<file path="src/rtl/slice_serial_adder.sv">
// rtl/slice_serial_adder.sv - word-serial sequencer feeding a combinational SLICE-bit adder, LSB chunk first
module slice_serial_adder #(
    parameter int WIDTH = 16,
    parameter int SLICE = 4
) (
    input  logic             clk,
    input  logic             rst_n,
    input  logic             start_valid,
    output logic             start_ready,
    input  logic [WIDTH-1:0] op_a,
    input  logic [WIDTH-1:0] op_b,
    input  logic             cin,
    output logic [SLICE-1:0] slice_a,
    output logic [SLICE-1:0] slice_b,
    output logic             slice_cin,
    input  logic [SLICE-1:0] slice_s,
    input  logic             slice_cout,
    output logic [WIDTH-1:0] sum,
    output logic             cout,
    output logic             done_valid,
    input  logic             done_ready,
    output logic             busy
);

    localparam int NSLICE = WIDTH / SLICE;
    localparam int IDXW   = (NSLICE > 1) ? $clog2(NSLICE) : 1;

    typedef enum logic [1:0] {IDLE, RUN, DONE} state_t;

    state_t            state, state_nxt;
    logic [IDXW-1:0]   idx;
    logic [WIDTH-1:0]  a_reg, b_reg, sum_r;
    logic              carry, cout_r;
    logic              last;

    assign last = (idx == IDXW'(NSLICE - 1));
    assign sum  = sum_r;
    assign cout = cout_r;

    always_ff @(posedge clk or negedge rst_n) begin
        if (!rst_n) begin
            state <= IDLE;
        end else begin
            state <= state_nxt;
        end
    end

    always_comb begin
        state_nxt   = state;
        start_ready = 1'b0;
        done_valid  = 1'b0;
        busy        = 1'b1;
        slice_a     = '0;
        slice_b     = '0;
        slice_cin   = 1'b0;
        case (state)
            IDLE: begin
                start_ready = 1'b1;
                busy        = 1'b0;
                if (start_valid) state_nxt = RUN;
            end
            RUN: begin
                slice_a   = a_reg[idx*SLICE +: SLICE];
                slice_b   = b_reg[idx*SLICE +: SLICE];
                slice_cin = carry;
                if (last) state_nxt = DONE;
            end
            DONE: begin
                done_valid = 1'b1;
                if (done_ready) state_nxt = IDLE;
            end
            default: state_nxt = IDLE;
        endcase
    end

    // sum is deliberately left alone on accept; it is rebuilt chunk by chunk during RUN
    always_ff @(posedge clk or negedge rst_n) begin
        if (!rst_n) begin
            idx    <= '0;
            a_reg  <= '0;
            b_reg  <= '0;
            carry  <= 1'b0;
            sum_r  <= '0;
            cout_r <= 1'b0;
        end else begin
            case (state)
                IDLE: begin
                    if (start_valid) begin
                        a_reg <= op_a;
                        b_reg <= op_b;
                        carry <= cin;
                        idx   <= '0;
                    end
                end
                RUN: begin
                    sum_r[idx*SLICE +: SLICE] <= slice_s;
                    carry <= slice_cout;
                    if (last) begin
                        cout_r <= slice_cout;
                        idx    <= '0;
                    end else begin
                        idx <= idx + 1'b1;
                    end
                end
                default: ;
            endcase
        end
    end

endmodule

</file>
<file path="config.mk">
export PLATFORM = ihp-sg13g2
export DESIGN_NAME = slice_serial_adder
export DESIGN_NICKNAME = d
export VERILOG_FILES = /design/src/rtl/slice_serial_adder.sv
export SDC_FILE = /design/constraint.sdc
export NUM_CORES = 1
export LEC_CHECK = 0
export BUFFER_PORTS_ARGS = -buffer_cell sg13g2_buf_4
export CORE_AREA = 18 18 92 149
export DETAILED_ROUTE_END_ITERATION = 10
export DIE_AREA = 0 0 110 167
export PLACE_DENSITY = 0.77
export REMOVE_ABC_BUFFERS = 1
export SYNTH_ARGS = -nofsm -noshare
export SYNTH_HDL_FRONTEND = slang
export SYNTH_SLANG_ARGS = --single-unit
</file>
<file path="constraint.sdc">
create_clock -name clk -period 1.1 [get_ports clk]
set_clock_uncertainty 0.2 [all_clocks]
set_input_delay 0.055 -clock clk [delete_from_list [all_inputs] [get_ports clk]]
set_output_delay 0.055 -clock clk [all_outputs]
set_load 0.02 [all_outputs]
</file>
Word-level counts from Yosys, hierarchy flattened. Index checks and enable logic that the tools add are counted.

Flip-flop bits (word level): 54. Bits of input ports: 42. Output and inout port bits: 29. Logic and storage cells: 41.

Add/subtract/negate cells: 2. Equal/unequal tests: 6. Shift-type cells: 4. Mux-type cells: 16. Reductions and logical operators: 6.

Operators by type and width (number): 4-bit negation with 34-bit output (1); 4-bit by 34-bit variable shift with 16-bit output, first input constant (1); 4-bit by 34-bit variable part select with 16-bit output (1); 16-bit by 5-bit variable part select with 4-bit output (2); 16-bit bitwise mux (1); 2-bit 2-to-1 mux (5); 4-bit 2-to-1 mux (2); 2-bit != test, second input constant (3); 2-bit case mux with 3 select lines (1); 2-bit AND reduction (3); 1-bit 2-to-1 mux (5); 2-bit equality test, second input constant (2); 2-bit case mux with 2 select lines (1); 3-bit AND reduction (1); 2-bit by 1-bit adder with 2-bit output, second input constant (1); 2-bit by 1-bit equality test with 1-bit output, second input constant (1); 2-bit zero test (1); 1-bit case mux with 2 select lines (1); 2-bit nonzero test (1).

Depth between registers and ports, before layout.
Depth in word-level cells: 3. Mapped depth: 5.

Worst setup path after synthesis. Ideal clock, no wire load.

Kind: reg-to-reg. Start point: reg state[1]. End point: reg a_reg[12]. Arrival time: 816 ps. Data required time: 782 ps. Slack: -33 ps. Stages on the path, launching flop included: 6. Path buffers: 1. Cells stage by stage: dfrbpq_1 or2_2 inv_4 nand2_2 buf_8 mux2_1.

Longest elaborated chain between the ends: 2.

RTL lines: start: declaration (RTL line 30) `state_t state, state_nxt;`; start signal: assignment (RTL line 44) `state <= state_nxt;`; 2-bit zero test (RTL line 86) `case (state)`; 2-bit AND reduction (no source line); end signal: assignment (RTL line 89) `a_reg <= op_a;`; end: declaration (RTL line 32) `logic [WIDTH-1:0] a_reg, b_reg, sum_r;`.

Every way passes these cells. A chain may end at the register's enable or synchronous reset.

Worst setup path in the final report.
Start point: reg idx[0]. End point: out slice_a[3].

Longest elaborated chain between the ends: 2.

RTL lines: start: declaration (RTL line 31) `logic [IDXW-1:0] idx;`; start signal: assignment (RTL line 102) `idx <= idx + 1'b1;`; 16-bit by 5-bit variable part select with 4-bit output (RTL line 63) `slice_a = a_reg[idx*SLICE +: SLICE];`; 4-bit 2-to-1 mux (RTL line 56) `case (state)`; end: declaration (RTL line 13) `output logic [SLICE-1:0] slice_a,`.

Every way passes these cells.

==> metrics <==
sw power 2.15 mW; CTS sink cnt 54; RSZ-0062 raised after global routing yes; top cells by area, synth dfrbpq_1 (61%), mux2_1 (19%), mux4_1 (7.1%); CP Launch Type flip-flop; Synth area leader dfrbpq_1; Port Buffers 70; Lkg Pwr 248 nW; dominant synthesized flop cell dfrbpq_1; crit path from idx[0]; Std-Cell Rows 34; Initial Util ~46%; Worst EP required 840 ps; PwrDens 1360 mW/mm^2; Clk pwr share 7.6%; H-tree depth 3; Peak VDD IR 7.06 mV; max-fanout violation count 0; total CTS buffers 9; worst skew pair latency 230 ps; total grt overflow 0; fin nets between 300 and 400; max-cap viol count 0; Worst-Margin Slew ~240 ps; Core Footprint between 0.009 and 0.01 sq mm; Die Area 0.0184 sq mm; DPL Wire Length 6730 um; CTS tree built; initial antenna violation count 0; highest metal used Metal4; setup TNS -2500 ps; final hold vios 0; relative slew slack 90.5%; Worst Path Arrival 970 ps; synthesized area 0.00430 sq mm; min Tclk post-route 1220 ps; Routed WL per cell 28.6 um; Die Ht 167 um; WS Path Type flip-flop to primary output; ratio of cells with drive above 1 in the final layout 39.9%; DR vias/cell 5.35; pin count of the biggest net entering global routing 9; DR WL Metal3 3030 um; status complete, but fails checks; clock root cell buf_4; Placer Congestion 0.531; Post-DRT Antenna Nets 0; min-delay src carry; IO Pins 71; clock slew at reported path FFs 50 ps; Die W 110 um; final slew viol count 0; register area share after synthesis 61.5%; worst slack at placement -15.1 ps; Finished Layout Cells approximately 310; Sw Ratio between 20% and 30%; number of synthesized register bits 54; failing checks negative setup slack; vias in the first global route 1867; CP endpoint kind primary output; Placed Instances 249; DRT iter0 DRCs 65; cell count after synthesis 157; final WL 8880 um; total power draw 9.08 mW; Cell Int Power 6.93 mW; vias 1663; clock buffer depth 2; Tapcells 0; first-pass GRT wire length 13700 um; ANT cells 0; DR WL Metal4 70 um; Tcrit/Tclk final 111%; DRC 0; FF-to-FF Start state[0]; count of cell types in the netlist 24; total global-route track usage 7.00%; syn avg cell area 27.4 sq um; register share of total power 48.1%; Metal2 wire length 5780 um; Synth warnings 1; Critical Path Fanout Max 7; top-area cell type share of the netlist area a little over 60%; f_max ~0.82 GHz; Hold Crit Class flip-flop to flip-flop; Pre-antenna DRT Iters 3; PnR worst setup slack -121 ps; part of the power in combinational logic roughly 44%; Area Growth Syn to Fin 54.8%; final setup fails 46
power groups by stage:
stage	clock network, mW	logic [mW]	registers, mW
after floorplan	0	1.68	4.55
after global placement	0	3.20	4.39
after detailed placement	0	3.24	4.42
after CTS	0.717	3.53	4.38
after global routing	0.782	4.24	4.46
final	0.695	4.01	4.37
cells in the mapped netlist (2+ instances only):
master / instances
dfrbpq_1: 54
mux2_1: 46
and2_1: 9
mux4_1: 8
nand2_1: 6
nor2_1: 4
nor2b_1: 4
buf_1: 3
buf_8: 3
mux2_2: 3
buf_2: 2
nand2b_1: 2
o21ai_1: 2
per-layer routing:
metal / vias to the layer above / global-route usage [%]
Metal1: 920 / -
Metal2: 733 / 21.3
Metal3: 10 / 8.43
Metal4: 0 / 0
Metal5: - / 0
cells by family (layout without fill, tap and decap cells):
logic type / after synthesis / in the layout / synth area share [%]
mux: 57 / 57 / 27.9
flops: 54 / 54 / 61.5
simple gates: 31 / 31 / 6.45
buf+inv: 11 / 165 / 3.29
compound gates: 4 / 4 / 0.885
worst max-delay path, cell delays in order, from the launching register on:
cell and delay (ps):
dfrbpq_2 220, buf_8 100, mux4_1 220, and2_2 110, buf_8 80
worst paths after layout:
path | depth (start not counted) | to | slack [ps]
min in group asynchronous | 2 | sum[12] | 190
max in group asynchronous | 4 | sum[9] | 160
max reg2reg | 7 | b_reg[8] | -60
min | 2 | carry | 110
max | 4 | slice_a[3] | -120
min reg2reg | 2 | carry | 110
per-stage QoR:
stage / hold slack (ps) / util [%] / cell area [sq um]
after floorplan: -48.0 / - / 4180
after global placement: 49.2 / 58.1 / 5480
after detailed placement: 45.7 / 58.1 / 5480
after CTS: 106 / 67.8 / 6400
after global routing: 135 / 70.6 / 6660
final: 108 / 70.6 / 6660
cells in the final DEF (no fill, tap or decap):
cell and instances:
and3_2 1, dlygate4sd3_1 41, mux4_1 8, dfrbpq_2 2, buf_1 14, nand3_1 1
mux2_1 46, and2_1 4, nand2b_1 2, inv_1 3, nor2_1 4, nor2b_1 3
o21ai_1 2, or2_2 1, inv_4 1, buf_4 73, dfrbpq_1 52, buf_2 11
mux2_2 3, nand2_2 3, buf_8 22, and2_2 5, nand2_1 4, a22oi_1 1
a21oi_1 1, nor2b_2 2, nand3b_1 1
what timing repair did:
action / CTS / global route
endpoints found under the setup margin: 16 / 62
hold buffers: 41 / 0
setup buffers: 4 / 7
gates resized for setup: 17 / 31
endpoints found under the hold margin: 64 / 0
cloned: 0 / 0
pin swaps: 3 / 3
layout make-up:
cell class / instances / area [sq um]
timing repair buffer: 152 / 2320
sequential: 54 / 2650
multi-input combinational: 92 / 1530
clock inverter: 2 / 10.9
inverter: 2 / 16.3
clock buffer: 9 / 131
fill: 397 / 2780
Power figures use the tool's default switching activity.
